<file path="src/rtl/q_enc_gen.sv">
// Quadrature encoder generator: steps position toward target, emitting A/B/Z with min edge spacing.
// First edge 1 clock after accept, then one per max(period,1) clocks; ena=0 freezes, no backpressure.
module q_enc_gen #(
  parameter int CNT_W = 32,
  parameter int PER_W = 16,
  parameter int CPR   = 4000
) (
  input  logic             clock,
  input  logic             sclr_n,
  input  logic             ena,
  input  logic             dir,
  input  logic [CNT_W-1:0] target,
  input  logic             target_valid,
  input  logic [PER_W-1:0] period,
  input  logic             load,
  input  logic [CNT_W-1:0] load_pos,
  output logic [CNT_W-1:0] position,
  output logic             busy,
  output logic             done,
  output logic             A,
  output logic             B,
  output logic             Z,
  output logic             error
);

  localparam int IDX_W = $clog2(CPR);
  localparam logic [IDX_W-1:0] IDX_MAX = IDX_W'(CPR - 1);

  typedef enum logic [1:0] {S_IDLE, S_WAIT, S_WAIT_LAST} state_t;

  state_t           r_state;
  logic [CNT_W-1:0] r_pos;
  logic [CNT_W-1:0] r_tgt;
  logic [PER_W-1:0] r_period;
  logic [PER_W-1:0] r_timer;
  logic [IDX_W-1:0] r_idx;
  logic             r_dir;
  logic             r_a;
  logic             r_b;
  logic             r_z;
  logic             r_done;
  logic             r_error;

  logic [CNT_W:0]   w_diff;
  logic             w_down;
  logic [CNT_W-1:0] w_pos_nxt;
  logic [IDX_W-1:0] w_idx_nxt;
  logic             w_at_tgt;
  logic             w_busy;
  logic             w_load_ok;
  logic             w_step;
  logic             w_dir_ld;

  // dir=0: A = p1^p0, B = p1 (A leads on increasing count); dir=1 swaps the pins
  function automatic logic ph_a(input logic [1:0] p, input logic d);
    return d ? p[1] : (p[1] ^ p[0]);
  endfunction

  function automatic logic ph_b(input logic [1:0] p, input logic d);
    return d ? (p[1] ^ p[0]) : p[1];
  endfunction

  // Sign from the widened difference so moves never take the wrap-around shortcut
  assign w_diff    = {r_tgt[CNT_W-1], r_tgt} - {r_pos[CNT_W-1], r_pos};
  assign w_down    = w_diff[CNT_W];
  assign w_pos_nxt = w_down ? (r_pos - CNT_W'(1)) : (r_pos + CNT_W'(1));
  assign w_idx_nxt = w_down ? ((r_idx == '0) ? IDX_MAX : (r_idx - IDX_W'(1)))
                            : ((r_idx == IDX_MAX) ? '0 : (r_idx + IDX_W'(1)));
  assign w_at_tgt  = (r_tgt == r_pos);
  assign w_busy    = (r_state != S_IDLE);
  assign w_load_ok = load && !w_busy;
  assign w_dir_ld  = target_valid ? dir : r_dir;
  assign w_step    = !w_at_tgt && ((r_state == S_IDLE) ||
                                   (r_state == S_WAIT && r_timer == '0));

  always_ff @(posedge clock) begin
    if (!sclr_n) begin
      r_state  <= S_IDLE;
      r_pos    <= '0;
      r_tgt    <= '0;
      r_period <= PER_W'(1);
      r_timer  <= '0;
      r_idx    <= '0;
      r_dir    <= 1'b0;
      r_a      <= 1'b0;
      r_b      <= 1'b0;
      r_z      <= 1'b1;
      r_done   <= 1'b0;
      r_error  <= 1'b0;
    end else begin
      r_done <= 1'b0;
      if (target_valid) begin
        r_tgt    <= target;
        r_dir    <= dir;
        r_period <= (period == '0) ? PER_W'(1) : period;
      end
      if (load && w_busy) r_error <= 1'b1;

      if (w_load_ok) begin
        r_pos <= load_pos;
        r_idx <= '0;
        r_z   <= 1'b1;
        r_a   <= ph_a(load_pos[1:0], w_dir_ld);
        r_b   <= ph_b(load_pos[1:0], w_dir_ld);
      end else if (ena) begin
        if (w_step) begin
          r_pos   <= w_pos_nxt;
          r_idx   <= w_idx_nxt;
          r_z     <= (w_idx_nxt == '0);
          r_a     <= ph_a(w_pos_nxt[1:0], r_dir);
          r_b     <= ph_b(w_pos_nxt[1:0], r_dir);
          r_timer <= r_period - PER_W'(1);
          r_state <= (w_pos_nxt == r_tgt) ? S_WAIT_LAST : S_WAIT;
        end else begin
          case (r_state)
            S_WAIT: begin
              if (w_at_tgt) r_state <= S_WAIT_LAST;
              if (r_timer != '0) r_timer <= r_timer - PER_W'(1);
            end
            S_WAIT_LAST: begin
              if (!w_at_tgt) begin
                r_state <= S_WAIT;
              end else if (r_timer == '0) begin
                r_state <= S_IDLE;
                r_done  <= 1'b1;
              end else begin
                r_timer <= r_timer - PER_W'(1);
              end
            end
            default: ;
          endcase
        end
      end
    end
  end

  assign position = r_pos;
  assign busy     = w_busy;
  assign done     = r_done;
  assign A        = r_a;
  assign B        = r_b;
  assign Z        = r_z;
  assign error    = r_error;

endmodule
</file>
<file path="config.mk">
export PLATFORM = asap7
export DESIGN_NAME = q_enc_gen
export DESIGN_NICKNAME = d
export VERILOG_FILES = /design/src/rtl/q_enc_gen.sv
export SDC_FILE = /design/constraint.sdc
export NUM_CORES = 1
export LEC_CHECK = 0
export ABC_AREA = 1
export CORE_MARGIN = 1
export CORE_UTILIZATION = 45
export CORNER = WC
export CTS_CLUSTER_SIZE = 12
export DETAILED_ROUTE_END_ITERATION = 12
export DONT_BUFFER_PORTS = 1
export GPL_TIMING_DRIVEN = 0
export PLACE_DENSITY = 0.73
export SLEW_MARGIN = 20
export SYNTH_ARGS = -nofsm -noshare
export SYNTH_HDL_FRONTEND = slang
export SYNTH_SLANG_ARGS = --single-unit
</file>
<file path="constraint.sdc">
# times in ps, capacitances in fF
create_clock -name clock -period 1395 [get_ports clock]
set_input_delay 279 -clock clock [delete_from_list [all_inputs] [get_ports clock]]
set_output_delay 279 -clock clock [all_outputs]
set_load 1 [all_outputs]
</file>
==> results of run 1 <==
Yosys cell counts, types with 17 or more instances:
library cell / n / area share (%)
DFFHQNx1: 116 / 19
AO21x1: 69 / 3.5
XOR2x2: 100 / 9.2
AO22x1: 34 / 2.6
AOI21x1: 116 / 7.8
NOR2x1: 169 / 8.5
OAI21x1: 106 / 7.1
AND3x1: 35 / 1.8
BUFx2: 69 / 2.9
NAND2x1: 194 / 9.8
AND2x2: 36 / 1.8
OA21x2: 152 / 8.9
OA211x2: 21 / 1.4
INVx1: 185 / 4.7
NAND3x1: 26 / 2.4
NOR3x1: 17 / 1.6
worst max-delay path: cells and delay by family, from the launching register on:
kind | cells | cell delay (ps)
and+or+nand+nor | 11 | 313
buffers and inverters | 4 | 284
xor gates and xnor gates | 3 | 173
adders and majority gates | 1 | 66
DFF | 1 | 106
AOI/OAI and AO/OA | 7 | 257
worst min-delay path by stage:
| stage | to | slack, ps | depth (start not counted) |
|---|---|---|---|
| after CTS | r_timer[6] | 98 | 1 |
| after global placement | r_timer[10] | 96 | 1 |
| final | r_timer[6] | 98 | 1 |
| after detailed placement | r_timer[10] | 97 | 1 |
| after global routing | r_timer[12] | 100 | 1 |
| after floorplan | r_timer[12] | 92 | 1 |
per-stage QoR:
step	hold WS (ps)	utilization, %	worst slack, ps	instance area (µm²)	instances
2_1_floorplan	92.5	-	340	174	1536
3_3_place_gp	95.7	46.7	183	178	1680
3_5_place_dp	96.8	46.7	172	178	1680
4_1_cts	98.1	48.2	170	184	1710
5_1_grt	100	48.2	116	184	1710
6_report	97.6	48.2	159	184	1710
registers in the layout (all words and copies together) (netlist names):
register and flops:
position 32, r_timer 16, r_period 16, r_state 2, error 1, Z 1
r_tgt 32, A 1, r_dir 1, done 1, B 1, r_idx 12
power groups by stage:
| stage | clock network (mW) | logic, mW | registers (mW) |
|---|---|---|---|
| final | 0.101 | 0.419 | 0.107 |
| after CTS | 0.101 | 0.417 | 0.107 |
| after global placement | 0 | 0.411 | 0.110 |
| after detailed placement | 0 | 0.415 | 0.110 |
| after global routing | 0.104 | 0.437 | 0.108 |
| after floorplan | 0 | 0.370 | 0.108 |
routing by layer:
| layer | GRT usage (%) | share of wire [%] | vias up |
|---|---|---|---|
| M1 | - | - | 5108 |
| M2 | 25.8 | 37 | 7245 |
| M3 | 22.1 | 46 | 832 |
| M4 | 4.39 | 13 | 120 |
| M5 | 3.58 | 4.1 | 0 |
| M6 | 0 | 0 | 0 |
| M7 | 0 | 0 | - |
layout make-up:
cell class | count | share of cell area (%)
plain buffers | 80 | 3.29
clock buffers | 23 | 2.83
clock inverters | 7 | 0.349
inverters | 191 | 4.59
multi-input cells | 1149 | 68.2
flip-flops and latches | 116 | 18.4
well taps | 144 | 2.29
kinds of logic (layout without fill, tap and decap cells):
kind of cell             count (synthesis)  count (layout)
buffers and inverters                  271             301
AND/OR/NAND/NOR                        511             511
adder cells (fa/ha/maj)                  2               2
AO/OA/AOI/OAI                          518             518
flip-flops                             116             116
XOR/XNOR                               118             118
==> flow_summary.html, run 1 <==
<table>
<tr><th>Metric</th><th>Value</th></tr>
<tr><th colspan="2">Routing</th></tr>
<tr><td>First-pass iteration count of the detailed router</td><td>4</td></tr>
<tr><td>Vias per inst</td><td>~7.8</td></tr>
<tr><td>Aggregate routed wire length</td><td>4370 µm</td></tr>
<tr><td>M3 WL post-DR</td><td>between 2000 and 2500 µm</td></tr>
<tr><td>DRC violations left</td><td>0</td></tr>
<tr><td>Remaining antenna violation count</td><td>0</td></tr>
<tr><td>Routed length on M4</td><td>554 µm</td></tr>
<tr><td>Number of violations reported at the end of detailed-routing iteration 0</td><td>around 240</td></tr>
<tr><td>Wire length on M2</td><td>about 1600 µm</td></tr>
<tr><td>Number of vias in the routed layout</td><td>13300</td></tr>
<tr><td>Mean routed wirelength per cell</td><td>roughly 2.6 µm</td></tr>
<tr><th colspan="2">Timing</th></tr>
<tr><td>Count of pins over their slew limit</td><td>0</td></tr>
<tr><td>Post-route fraction of the period consumed by the critical path</td><td>between 80 and 90%</td></tr>
<tr><td>Maximum frequency from static timing analysis</td><td>0.809 GHz</td></tr>
<tr><td>Relative slew slack</td><td>~56%</td></tr>
<tr><td>Slew @ Worst Pin</td><td>around 140 ps</td></tr>
<tr><td>RSZ-0062 raised after global routing</td><td>false</td></tr>
<tr><td>Total Negative Setup Slacks</td><td>0 ps</td></tr>
<tr><td>Final min period</td><td>between 1000 and 1500 ps</td></tr>
<tr><td>Number of failing setup endpoints in the final timing report</td><td>0</td></tr>
<tr><td>Final hold violations</td><td>0</td></tr>
<tr><td>Maximum clock skew at final layout</td><td>slightly below 9 ps</td></tr>
<tr><th colspan="2">Floorplanning</th></tr>
<tr><td>IO Count</td><td>roughly 120</td></tr>
<tr><td>Core Box Area</td><td>roughly 380 µm²</td></tr>
<tr><td>Standard-cell row count</td><td>about 70</td></tr>
<tr><td>Die Span X</td><td>about 22 µm</td></tr>
<tr><td>Starting density of the core</td><td>a little under half</td></tr>
<tr><td>Overall die height</td><td>21.6 µm</td></tr>
<tr><td>Total Die Area</td><td>~470 µm²</td></tr>
<tr><th colspan="2">Synth</th></tr>
<tr><td>Share of synthesized cell area in and, or, nand and nor gates</td><td>~28%</td></tr>
<tr><td>Async set-reset flop share out of synthesis</td><td>0%</td></tr>
<tr><td>Post-Syn Nets</td><td>about 1600</td></tr>
<tr><td>Fraction of the yosys area taken by sequential cells</td><td>approximately 19%</td></tr>
<tr><td>Largest family of logic cells by synthesized area</td><td>compound AO/OA/AOI/OAI gates</td></tr>
<tr><td>Count of cell types in the netlist</td><td>36</td></tr>
<tr><td>Post-synthesis compound-gate area fraction</td><td>approximately 33%</td></tr>
<tr><td>XOR/XNOR Fraction of Synth Area</td><td>a little over a tenth</td></tr>
<tr><td>Average cell area after synthesis</td><td>0.113 µm²</td></tr>
<tr><td>Adder-cell share of the synthesized area</td><td>less than 1%</td></tr>
<tr><td>Cell area after synthesis</td><td>between 150 and 200 µm²</td></tr>
<tr><td>Top FF cell, synth</td><td>DFFHQNx1</td></tr>
<tr><td>Total of warnings raised by yosys</td><td>1</td></tr>
<tr><td>#FFs+latches synth</td><td>approximately 120</td></tr>
<tr><td>Count of mapped cells out of synthesis</td><td>1536</td></tr>
<tr><th colspan="2">Critical path</th></tr>
<tr><td>Startpoint of the worst-slack reg-to-reg timing path</td><td>position[15]</td></tr>
<tr><td>Kind of end point of the critical path</td><td>register</td></tr>
<tr><td>Critical path startpoint</td><td>position[15]</td></tr>
<tr><td>Maximum cell stage delay along the critical path</td><td>106 ps</td></tr>
<tr><td>Data arrival time of the critical path</td><td>about 1300 ps</td></tr>
<tr><td>Minimum setup slack among reg-to-reg paths</td><td>around 160 ps</td></tr>
<tr><td>Crit-path most repeated cell</td><td>NAND2x1</td></tr>
<tr><td>Reg2Reg Depth</td><td>26</td></tr>
<tr><td>Worst setup SP type</td><td>register</td></tr>
<tr><td>Req. time, crit path</td><td>1499 ps</td></tr>
<tr><td>Setup Crit Path Kind</td><td>reg -&gt; reg</td></tr>
<tr><td>End point of the critical path</td><td>r_state[1]</td></tr>
<tr><td>Cell type of the slowest stage on the worst timing path</td><td>DFFHQNx1</td></tr>
<tr><td>Largest driver fanout on the critical path</td><td>10</td></tr>
<tr><td>Worst reg2reg path endpoint</td><td>r_state[1]</td></tr>
<tr><th colspan="2">Place</th></tr>
<tr><td>Routability congestion estimate</td><td>approximately 0.63</td></tr>
<tr><td>Half-perimeter wire length after placement</td><td>approximately 3600 µm</td></tr>
<tr><td>Buffers on Ports</td><td>0</td></tr>
<tr><th colspan="2">Clocking</th></tr>
<tr><td>Cts bufs inserted</td><td>17</td></tr>
<tr><td>Post-CTS Setup Repair Bufs</td><td>0</td></tr>
<tr><td>Maximum buffer depth of the clock tree</td><td>2</td></tr>
<tr><td>Clock transition at the registers of the reported paths</td><td>approximately 22 ps</td></tr>
<tr><td>Quantity of hold-fixing buffers added after cts</td><td>0</td></tr>
<tr><td>H-tree levels</td><td>4</td></tr>
<tr><td>CTS tree</td><td>built</td></tr>
<tr><td>Number of clock sinks seen by CTS</td><td>about 120</td></tr>
<tr><td>Skew-Pair Late Insertion Delay</td><td>roughly 130 ps</td></tr>
<tr><td>Root Buffer Master</td><td>BUFx4</td></tr>
<tr><td>Post-cts repair resize count</td><td>0</td></tr>
<tr><th colspan="2">Run status</th></tr>
<tr><td>Result of the run</td><td>completed</td></tr>
<tr><th colspan="2">Layout</th></tr>
<tr><td>Most common library cell in the layout ignoring fill and taps</td><td>NAND2x1</td></tr>
<tr><td>Commonest non-fill, non-tap cells in the layout</td><td>NAND2x1 (194), INVx1 (185), NOR2x1 (169)</td></tr>
<tr><td>Proportion of layout cells with a drive suffix above 1</td><td>28.4%</td></tr>
<tr><td>Fill cells</td><td>approximately 1900</td></tr>
<tr><td>Sequential cell area in the final layout</td><td>roughly 34 µm²</td></tr>
<tr><td>Multi-input gate area in the final layout</td><td>between 100 and 150 µm²</td></tr>
<tr><td>Diode count</td><td>0</td></tr>
<tr><td>Area added between synthesis and finish</td><td>5.78%</td></tr>
<tr><td>Net total in the final layout</td><td>1642</td></tr>
<tr><th colspan="2">Power and ir drop</th></tr>
<tr><td>Share of power burned in registers</td><td>between 10% and 20%</td></tr>
<tr><td>Switching pwr</td><td>around 0.30 mW</td></tr>
<tr><td>Power Density</td><td>around 3400 mW/mm²</td></tr>
<tr><td>Internal Dissipation</td><td>~0.33 mW</td></tr>
<tr><td>Static Leak</td><td>2010 nW</td></tr>
<tr><td>Switching part of the total power</td><td>between 40 and 50%</td></tr>
<tr><td>Worst IR drop on VDD</td><td>between 1 and 1.5 mV</td></tr>
<tr><td>PnR Total Power</td><td>about 0.63 mW</td></tr>
<tr><td>Combinational group share of total power</td><td>approximately 67%</td></tr>
<tr><td>Fraction of power consumed by the clock network</td><td>between 10% and 20%</td></tr>
<tr><th colspan="2">Global route</th></tr>
<tr><td>Number of global-route vias before repair</td><td>12000</td></tr>
<tr><td>Aggregate global routing overflow</td><td>0</td></tr>
<tr><td>Global-route wire length before repair</td><td>6520 µm</td></tr>
<tr><td>Total routing resource utilization after global routing</td><td>11.4%</td></tr>
<tr><td>Largest net degree at the start of global routing</td><td>17</td></tr>
<tr><th colspan="2">Worst hold path</th></tr>
<tr><td>HP Start</td><td>r_timer[6]</td></tr>
<tr><td>Worst min path class</td><td>reg -&gt; reg</td></tr>
<tr><th colspan="2">Run</th></tr>
<tr><td>Maximum Capacitance Violations</td><td>0</td></tr>
</table>
(Power assumes the default switching activity.)
==> run 2, diff against run 1 <==
- PLACE_DENSITY: 0.73 -> 0.75
- clock period: 1395 -> 1000 ps (I/O delays scaled with it)
==> run 2 against run 1 <==
Compared with the run above: worst setup slack lost 150 ps; sequential share of layout area shrank 0.36 points; global-route usage grew 0.28 points; fmax grew 25%; critical path depth is the same; total power grew 40%; die area is the same; combinational power grew 46%; register-to-register slack lost 150 ps; worst hold slack lost 29 ps; highest routed layer is now M7.
==> flow_summary.html, run 2 (synthesis results as in run 1) <==
<table>
<tr><th>Metric</th><th>Value</th></tr>
<tr><th colspan="2">Clocking</th></tr>
<tr><td>Clock transition at the registers of the reported paths</td><td>24 ps (+2 ps)</td></tr>
<tr><td>Skew-Pair Late Insertion Delay</td><td>131 ps (about the same)</td></tr>
<tr><td>H-tree levels</td><td>4 (unchanged)</td></tr>
<tr><td>CTS tree</td><td>built</td></tr>
<tr><td>Root Buffer Master</td><td>BUFx4</td></tr>
<tr><td>Cts bufs inserted</td><td>17 (unchanged)</td></tr>
<tr><td>Number of clock sinks seen by CTS</td><td>116 (unchanged)</td></tr>
<tr><td>Quantity of hold-fixing buffers added after cts</td><td>0 (unchanged)</td></tr>
<tr><td>Maximum buffer depth of the clock tree</td><td>2 (unchanged)</td></tr>
<tr><th colspan="2">Layout</th></tr>
<tr><td>Most common library cell in the layout ignoring fill and taps</td><td>NAND2x1</td></tr>
<tr><td>Fill cells</td><td>1979 (+1.5%)</td></tr>
<tr><td>Area added between synthesis and finish</td><td>7.90%</td></tr>
<tr><td>Net total in the final layout</td><td>1691 (+3.0%)</td></tr>
<tr><td>Diode count</td><td>0 (unchanged)</td></tr>
<tr><td>Commonest non-fill, non-tap cells in the layout</td><td>NAND2x1 (191), INVx1 (180), NOR2x1 (165)</td></tr>
<tr><td>Proportion of layout cells with a drive suffix above 1</td><td>31.4% (+3.0 points)</td></tr>
<tr><th colspan="2">Timing</th></tr>
<tr><td>Final min period</td><td>986 ps (-250 ps)</td></tr>
<tr><td>Post-route fraction of the period consumed by the critical path</td><td>98.6% (+10 points)</td></tr>
<tr><td>Maximum clock skew at final layout</td><td>9.36 ps (+0.622 ps)</td></tr>
<tr><td>Relative slew slack</td><td>63.2% (+6.8 points)</td></tr>
<tr><td>Count of pins over their slew limit</td><td>0 (unchanged)</td></tr>
<tr><td>Maximum frequency from static timing analysis</td><td>1.01 GHz (+25%)</td></tr>
<tr><td>Final hold violations</td><td>0 (unchanged)</td></tr>
<tr><td>RSZ-0062 raised after global routing</td><td>true</td></tr>
<tr><td>Slew @ Worst Pin</td><td>118 ps (-21.6 ps)</td></tr>
<tr><td>Number of failing setup endpoints in the final timing report</td><td>0 (unchanged)</td></tr>
<tr><td>Final Worst Setup Slack</td><td>14.2 ps (-145 ps)</td></tr>
<tr><th colspan="2">Floorplanning</th></tr>
<tr><td>Starting density of the core</td><td>45.6% (unchanged)</td></tr>
<tr><td>Total Die Area</td><td>469 µm² (unchanged)</td></tr>
<tr><td>Standard-cell row count</td><td>72 (unchanged)</td></tr>
<tr><td>Overall die height</td><td>21.6 µm (unchanged)</td></tr>
<tr><td>Die Span X</td><td>21.6 µm (unchanged)</td></tr>
<tr><td>Core Box Area</td><td>381 µm² (unchanged)</td></tr>
<tr><td>IO Count</td><td>124 (unchanged)</td></tr>
<tr><th colspan="2">Power and ir drop</th></tr>
<tr><td>Switching part of the total power</td><td>48.4% (+0.88 points)</td></tr>
<tr><td>Share of power burned in registers</td><td>16.6% (-0.5 points)</td></tr>
<tr><td>Worst IR drop on VDD</td><td>1.63 mV (+34%)</td></tr>
<tr><td>Switching pwr</td><td>0.425 mW (+43%)</td></tr>
<tr><td>Combinational group share of total power</td><td>69.6% (+2.7 points)</td></tr>
<tr><td>PnR Total Power</td><td>0.879 mW (+40%)</td></tr>
<tr><td>Power Density</td><td>4690 mW/mm² (+37%)</td></tr>
<tr><td>Internal Dissipation</td><td>0.452 mW (+38%)</td></tr>
<tr><td>Fraction of power consumed by the clock network</td><td>13.8% (-2.2 points)</td></tr>
<tr><td>Static Leak</td><td>2070 nW (+2.9%)</td></tr>
<tr><th colspan="2">Global route</th></tr>
<tr><td>Largest net degree at the start of global routing</td><td>20 (+3)</td></tr>
<tr><td>Number of global-route vias before repair</td><td>12500 (+4.4%)</td></tr>
<tr><td>Aggregate global routing overflow</td><td>0 (unchanged)</td></tr>
<tr><td>Global-route wire length before repair</td><td>6690 µm (+2.6%)</td></tr>
<tr><td>Total routing resource utilization after global routing</td><td>11.7% (+0.28 points)</td></tr>
<tr><th colspan="2">Worst hold path</th></tr>
<tr><td>Depth of the worst hold-timing path</td><td>1 (unchanged)</td></tr>
<tr><td>Worst min path class</td><td>in -&gt; reg</td></tr>
<tr><td>HP Start</td><td>ena</td></tr>
<tr><th colspan="2">Critical path</th></tr>
<tr><td>Critical path startpoint</td><td>position[20]</td></tr>
<tr><td>Largest driver fanout on the critical path</td><td>10 (unchanged)</td></tr>
<tr><td>Reg2Reg Depth</td><td>26 (unchanged)</td></tr>
<tr><td>Startpoint of the worst-slack reg-to-reg timing path</td><td>position[20]</td></tr>
<tr><td>Data arrival time of the critical path</td><td>1091 ps (-249 ps)</td></tr>
<tr><td>Req. time, crit path</td><td>1105 ps (-394 ps)</td></tr>
<tr><td>Worst setup SP type</td><td>register</td></tr>
<tr><td>Kind of end point of the critical path</td><td>register</td></tr>
<tr><td>Setup Crit Path Kind</td><td>reg -&gt; reg</td></tr>
<tr><th colspan="2">Run status</th></tr>
<tr><td>Result of the run</td><td>completed</td></tr>
<tr><th colspan="2">Routing</th></tr>
<tr><td>Vias per inst</td><td>7.76 (-0.26%)</td></tr>
<tr><td>DRC violations left</td><td>0 (unchanged)</td></tr>
<tr><td>Mean routed wirelength per cell</td><td>2.56 µm (+0.25%)</td></tr>
<tr><td>Remaining antenna violation count</td><td>0 (unchanged)</td></tr>
<tr><td>Number of violations reported at the end of detailed-routing iteration 0</td><td>198 (-17%)</td></tr>
<tr><td>Number of vias in the routed layout</td><td>13700 (+2.7%)</td></tr>
<tr><td>First-pass iteration count of the detailed router</td><td>4 (unchanged)</td></tr>
<tr><td>Aggregate routed wire length</td><td>4510 µm (+3.2%)</td></tr>
<tr><th colspan="2">Place</th></tr>
<tr><td>Minimum setup slack after placement</td><td>-125 ps (-297 ps)</td></tr>
<tr><td>Routability congestion estimate</td><td>0.618 (-1.8%)</td></tr>
<tr><td>Half-perimeter wire length after placement</td><td>3650 µm (+1.1%)</td></tr>
<tr><td>Buffers on Ports</td><td>0 (unchanged)</td></tr>
<tr><th colspan="2">Run</th></tr>
<tr><td>Maximum Capacitance Violations</td><td>0 (unchanged)</td></tr>
</table>
[run 2: critical path, stage by stage (launching register included)]
cell and delay, ps:
DFFHQNx1 105, INVx1 71, NOR2x1 35, AOI21x1 27
OAI21x1 25, AOI21x1 24, OAI21x1 25, OAI21x1 33
BUFx3 50, BUFx6f 41, BUFx3 55, NOR2x1 39
OAI21x1 36, NOR3x1 44, NOR2x1 27, OAI21x1 34
BUFx6f 40, BUFx2 29, AOI211x1 24, OAI21x1 20
NAND2x1 34, NAND2x1 21, NOR2x1 24, NAND2x1 20
OAI21x1 29, NAND2x1 22, AOI21x1 18
[run 2: per-layer routing]
layer | global-route usage (%) | routed length [µm]
M2 | 25.4 | 1570
M3 | 23.5 | 2140
M4 | 4.36 | 595
M5 | 3.74 | 199
M6 | 0 | 6
M7 | 0 | 2
[run 2: final cells by class]
| cell class | instances | area [µm²] | share of cell area, % |
|---|---|---|---|
| tap | 144 | 4.20 | 2.24 |
| inverter | 191 | 8.51 | 4.54 |
| clock buffer | 21 | 4.07 | 2.17 |
| sequential | 116 | 33.8 | 18.0 |
| buffer | 79 | 6.17 | 3.29 |
| multi-input combinational | 1149 | 126 | 67.2 |
| clock inverter | 10 | 0.889 | 0.475 |
| timing repair buffer | 50 | 3.83 | 2.05 |
[run 2: what timing repair did]
item | in CTS | in global routing
pin swaps | 10 | 9
setup endpoints to repair | 6 | 5
gates resized for setup | 11 | 5
cloned | 0 | 0
setup buffers | 33 | 17
[run 2: power groups by stage]
| stage | combinational [mW] | sequential [mW] | clock (mW) |
|---|---|---|---|
| after floorplan | 0.517 | 0.150 | 0 |
| after global placement | 0.574 | 0.153 | 0 |
| after detailed placement | 0.581 | 0.153 | 0 |
| after CTS | 0.595 | 0.146 | 0.122 |
| after global routing | 0.635 | 0.147 | 0.127 |
| final | 0.612 | 0.146 | 0.121 |
[run 2: path summary, 6_finish.rpt]
kind	endpoint	slack, ps
hold reg to reg	r_timer[12]	100
setup / recovery	r_state[1]	14
hold / removal	done	69
setup reg to reg	r_state[1]	14
[run 2: per-stage QoR]
step / instance area (µm²) / util (%) / hold slack [ps] / std cells / TNS [ps]
after floorplan: 174 / - / 92.5 / 1536 / 0
after global placement: 178 / 46.7 / 96.8 / 1680 / -254
after detailed placement: 178 / 46.7 / 97.9 / 1680 / -265
after CTS: 186 / 48.7 / 65.1 / 1743 / 0
after global routing: 187 / 49.2 / 58.1 / 1760 / -29.3
final: 187 / 49.2 / 69.0 / 1760 / 0
==> run 3, diff against run 2 <==
- CTS_BUF_LIST: not set -> BUFx4_ASAP7_75t_R
- PLACE_DENSITY: 0.75 -> 0.73
- clock period: 1000 -> 1010 ps (I/O delays scaled with it)
==> run 3 against run 2 <==
Compared with the run above: sequential power about the same; die area unchanged; design area decreased by 1.3%; critical path depth decreased by 1; fmax increased by 0.22%; highest routed layer is now M6; non-clock buffer count decreased by 9; clock skew decreased by 0.77 ps.
==> flow_summary.html, run 3 (synthesis results as in run 1) <==
<table>
<tr><th>Metric</th><th>Value</th></tr>
<tr><th colspan="2">Clocking</th></tr>
<tr><td>Maximum buffer depth of the clock tree</td><td>2 (unchanged)</td></tr>
<tr><td>Cts bufs inserted</td><td>17 (unchanged)</td></tr>
<tr><td>Quantity of hold-fixing buffers added after cts</td><td>0 (unchanged)</td></tr>
<tr><td>H-tree levels</td><td>4 (unchanged)</td></tr>
<tr><td>Skew-Pair Late Insertion Delay</td><td>119 ps (-12 ps)</td></tr>
<tr><td>Number of clock sinks seen by CTS</td><td>116 (unchanged)</td></tr>
<tr><td>Clock transition at the registers of the reported paths</td><td>37 ps (+12 ps)</td></tr>
<tr><td>Root Buffer Master</td><td>BUFx4</td></tr>
<tr><td>CTS tree</td><td>built</td></tr>
<tr><th colspan="2">Global route</th></tr>
<tr><td>Largest net degree at the start of global routing</td><td>20 (unchanged)</td></tr>
<tr><td>Total routing resource utilization after global routing</td><td>11.6% (-0.044 points)</td></tr>
<tr><td>Global-route wire length before repair</td><td>6680 µm (-0.15%)</td></tr>
<tr><td>Aggregate global routing overflow</td><td>0 (unchanged)</td></tr>
<tr><td>Number of global-route vias before repair</td><td>12300 (-2.0%)</td></tr>
<tr><th colspan="2">Timing</th></tr>
<tr><td>Post-Route Hold Slack</td><td>78.9 ps (+9.90 ps)</td></tr>
<tr><td>RSZ-0062 raised after global routing</td><td>true</td></tr>
<tr><td>Final Worst Setup Slack</td><td>26.3 ps (+12.1 ps)</td></tr>
<tr><td>Post-route fraction of the period consumed by the critical path</td><td>97.4% (-1.2 points)</td></tr>
<tr><td>Count of pins over their slew limit</td><td>0 (unchanged)</td></tr>
<tr><td>Maximum frequency from static timing analysis</td><td>1.02 GHz (+0.22%)</td></tr>
<tr><td>Final min period</td><td>984 ps (-2.14 ps)</td></tr>
<tr><td>Final hold violations</td><td>0 (unchanged)</td></tr>
<tr><td>Relative slew slack</td><td>62.5% (-0.77 points)</td></tr>
<tr><td>Maximum clock skew at final layout</td><td>8.59 ps (-0.773 ps)</td></tr>
<tr><td>Slew @ Worst Pin</td><td>120 ps (+2.47 ps)</td></tr>
<tr><td>Number of failing setup endpoints in the final timing report</td><td>0 (unchanged)</td></tr>
<tr><th colspan="2">Routing</th></tr>
<tr><td>DRC violations left</td><td>0 (unchanged)</td></tr>
<tr><td>First-pass iteration count of the detailed router</td><td>4 (unchanged)</td></tr>
<tr><td>Number of vias in the routed layout</td><td>13700 (+0.43%)</td></tr>
<tr><td>Number of violations reported at the end of detailed-routing iteration 0</td><td>252 (+27%)</td></tr>
<tr><td>Aggregate routed wire length</td><td>4470 µm (-0.82%)</td></tr>
<tr><td>Vias per inst</td><td>7.83 (+0.89%)</td></tr>
<tr><td>Remaining antenna violation count</td><td>0 (unchanged)</td></tr>
<tr><td>Mean routed wirelength per cell</td><td>2.55 µm (-0.37%)</td></tr>
<tr><th colspan="2">Place</th></tr>
<tr><td>Routability congestion estimate</td><td>0.626 (+1.3%)</td></tr>
<tr><td>Half-perimeter wire length after placement</td><td>3640 µm (-0.31%)</td></tr>
<tr><td>Post-placement cell area</td><td>178 µm² (about the same)</td></tr>
<tr><td>Buffers on Ports</td><td>0 (unchanged)</td></tr>
<tr><td>DP Cell Count</td><td>1680 (unchanged)</td></tr>
<tr><td>Minimum setup slack after placement</td><td>-129 ps (-3.63 ps)</td></tr>
<tr><th colspan="2">Floorplanning</th></tr>
<tr><td>Starting density of the core</td><td>45.6% (unchanged)</td></tr>
<tr><td>Standard-cell row count</td><td>72 (unchanged)</td></tr>
<tr><td>Total Die Area</td><td>469 µm² (unchanged)</td></tr>
<tr><td>Core Box Area</td><td>381 µm² (unchanged)</td></tr>
<tr><td>IO Count</td><td>124 (unchanged)</td></tr>
<tr><td>Die Span X</td><td>21.6 µm (unchanged)</td></tr>
<tr><td>Overall die height</td><td>21.6 µm (unchanged)</td></tr>
<tr><th colspan="2">Power and ir drop</th></tr>
<tr><td>Static Leak</td><td>2010 nW (-2.9%)</td></tr>
<tr><td>PnR Total Power</td><td>0.823 mW (-6.4%)</td></tr>
<tr><td>Power Density</td><td>4450 mW/mm² (-5.2%)</td></tr>
<tr><td>Worst IR drop on VDD</td><td>1.54 mV (-5.9%)</td></tr>
<tr><th colspan="2">Run status</th></tr>
<tr><td>Result of the run</td><td>completed</td></tr>
<tr><th colspan="2">Critical path</th></tr>
<tr><td>Largest driver fanout on the critical path</td><td>8 (-2)</td></tr>
<tr><td>Data arrival time of the critical path</td><td>1078 ps (-14 ps)</td></tr>
<tr><td>Worst setup SP type</td><td>register</td></tr>
<tr><td>Req. time, crit path</td><td>1104 ps (-2 ps)</td></tr>
<tr><td>Kind of end point of the critical path</td><td>register</td></tr>
<tr><td>Setup Crit Path Kind</td><td>reg -&gt; reg</td></tr>
<tr><td>Minimum setup slack among reg-to-reg paths</td><td>26 ps (+12 ps)</td></tr>
<tr><th colspan="2">Layout</th></tr>
<tr><td>Proportion of layout cells with a drive suffix above 1</td><td>30.8% (-0.53 points)</td></tr>
<tr><td>Diode count</td><td>0 (unchanged)</td></tr>
<tr><td>Layout Cell Area excl Fill</td><td>185 µm² (-1.3%)</td></tr>
<tr><td>Area added between synthesis and finish</td><td>6.48%</td></tr>
<tr><td>Most common library cell in the layout ignoring fill and taps</td><td>NAND2x1</td></tr>
<tr><td>Commonest non-fill, non-tap cells in the layout</td><td>NAND2x1 (192), INVx1 (181), NOR2x1 (165)</td></tr>
<tr><td>Non-filler cells, final</td><td>1752 (-0.45%)</td></tr>
<tr><td>Net total in the final layout</td><td>1682 (-0.53%)</td></tr>
<tr><th colspan="2">Run</th></tr>
<tr><td>Maximum Capacitance Violations</td><td>0 (unchanged)</td></tr>
<tr><th colspan="2">Worst hold path</th></tr>
<tr><td>Worst min path class</td><td>in -&gt; reg</td></tr>
</table>
run 3: cell count changes in the layout (fill, tap and decap cells not counted), moves of 2 or more:
cell / delta
INVx4: +2
BUFx2: -12
INVx3: -2
BUFx10: -16
BUFx4: +17
INVx5: -2
INVx6: +3
run 3: report_power, final:
part | leakage [nW] | internal (mW) | switching (mW) | total, mW
clock network | 51.0 | 0.0311 | 0.0492 | 0.0803
logic | 1630 | 0.242 | 0.355 | 0.599
registers | 324 | 0.130 | 0.0130 | 0.144
run 3: area by class of cell:
| type | count | area [µm²] |
|---|---|---|
| buffer | 78 | 6.02 |
| clock buffer | 18 | 1.84 |
| clock inverter | 14 | 1.50 |
| fill | 1978 | 196 |
| inverter | 191 | 8.50 |
| multi-input combinational | 1149 | 126 |
| sequential | 116 | 33.8 |
| tap | 144 | 4.20 |
| timing repair buffer | 42 | 3.34 |
run 3: stage by stage:
step	util (%)	TNS, ps
floorplan	-	0
global placement	46.7	-254
detailed placement	46.7	-260
CTS	48.4	0
global route	48.5	-4.01
finish	48.5	0
run 3: routing by layer:
metal,vias to the layer above,wire length (µm),global-route usage [%]
M1,5188,-,-
M2,7512,1570,25.3
M3,902,2120,23.2
M4,111,606,5.02
M5,4,165,3.28
M6,0,4,0
M7,-,0,0
run 3: path summary, 6_finish.rpt:
check,endpoint,from,depth (start not counted)
max,r_state[1],position[29],25
min,done,ena,1
max reg2reg,r_state[1],position[29],25
min reg2reg,r_timer[6],r_timer[6],1
run 3: critical path, cell delays in order (launching register included):
cell,delay [ps]
DFFHQNx1,79
BUFx3,44
XOR2x1,42
NOR2x1,31
NAND2x2,22
NOR2x1,34
NAND2x1,32
INVx1,47
OAI21x1,36
AOI21x1,60
AO21x1,51
INVx1,28
AOI21x1,63
INVx1,42
NOR2x1,26
OAI21x1,25
BUFx6f,37
AOI21x1,23
XOR2x2,50
XOR2x2,51
NAND2x1,15
NOR2x1,22
NAND2x1,19
OAI21x1,30
NAND2x1,23
AOI21x1,20
run 3: timing repair:
| item | 4_1_cts | 5_1_grt |
|---|---|---|
| pin swaps | 7 | 5 |
| gates resized for setup | 7 | 6 |
| endpoints found under the setup margin | 5 | 5 |
| setup buffers | 37 | 5 |
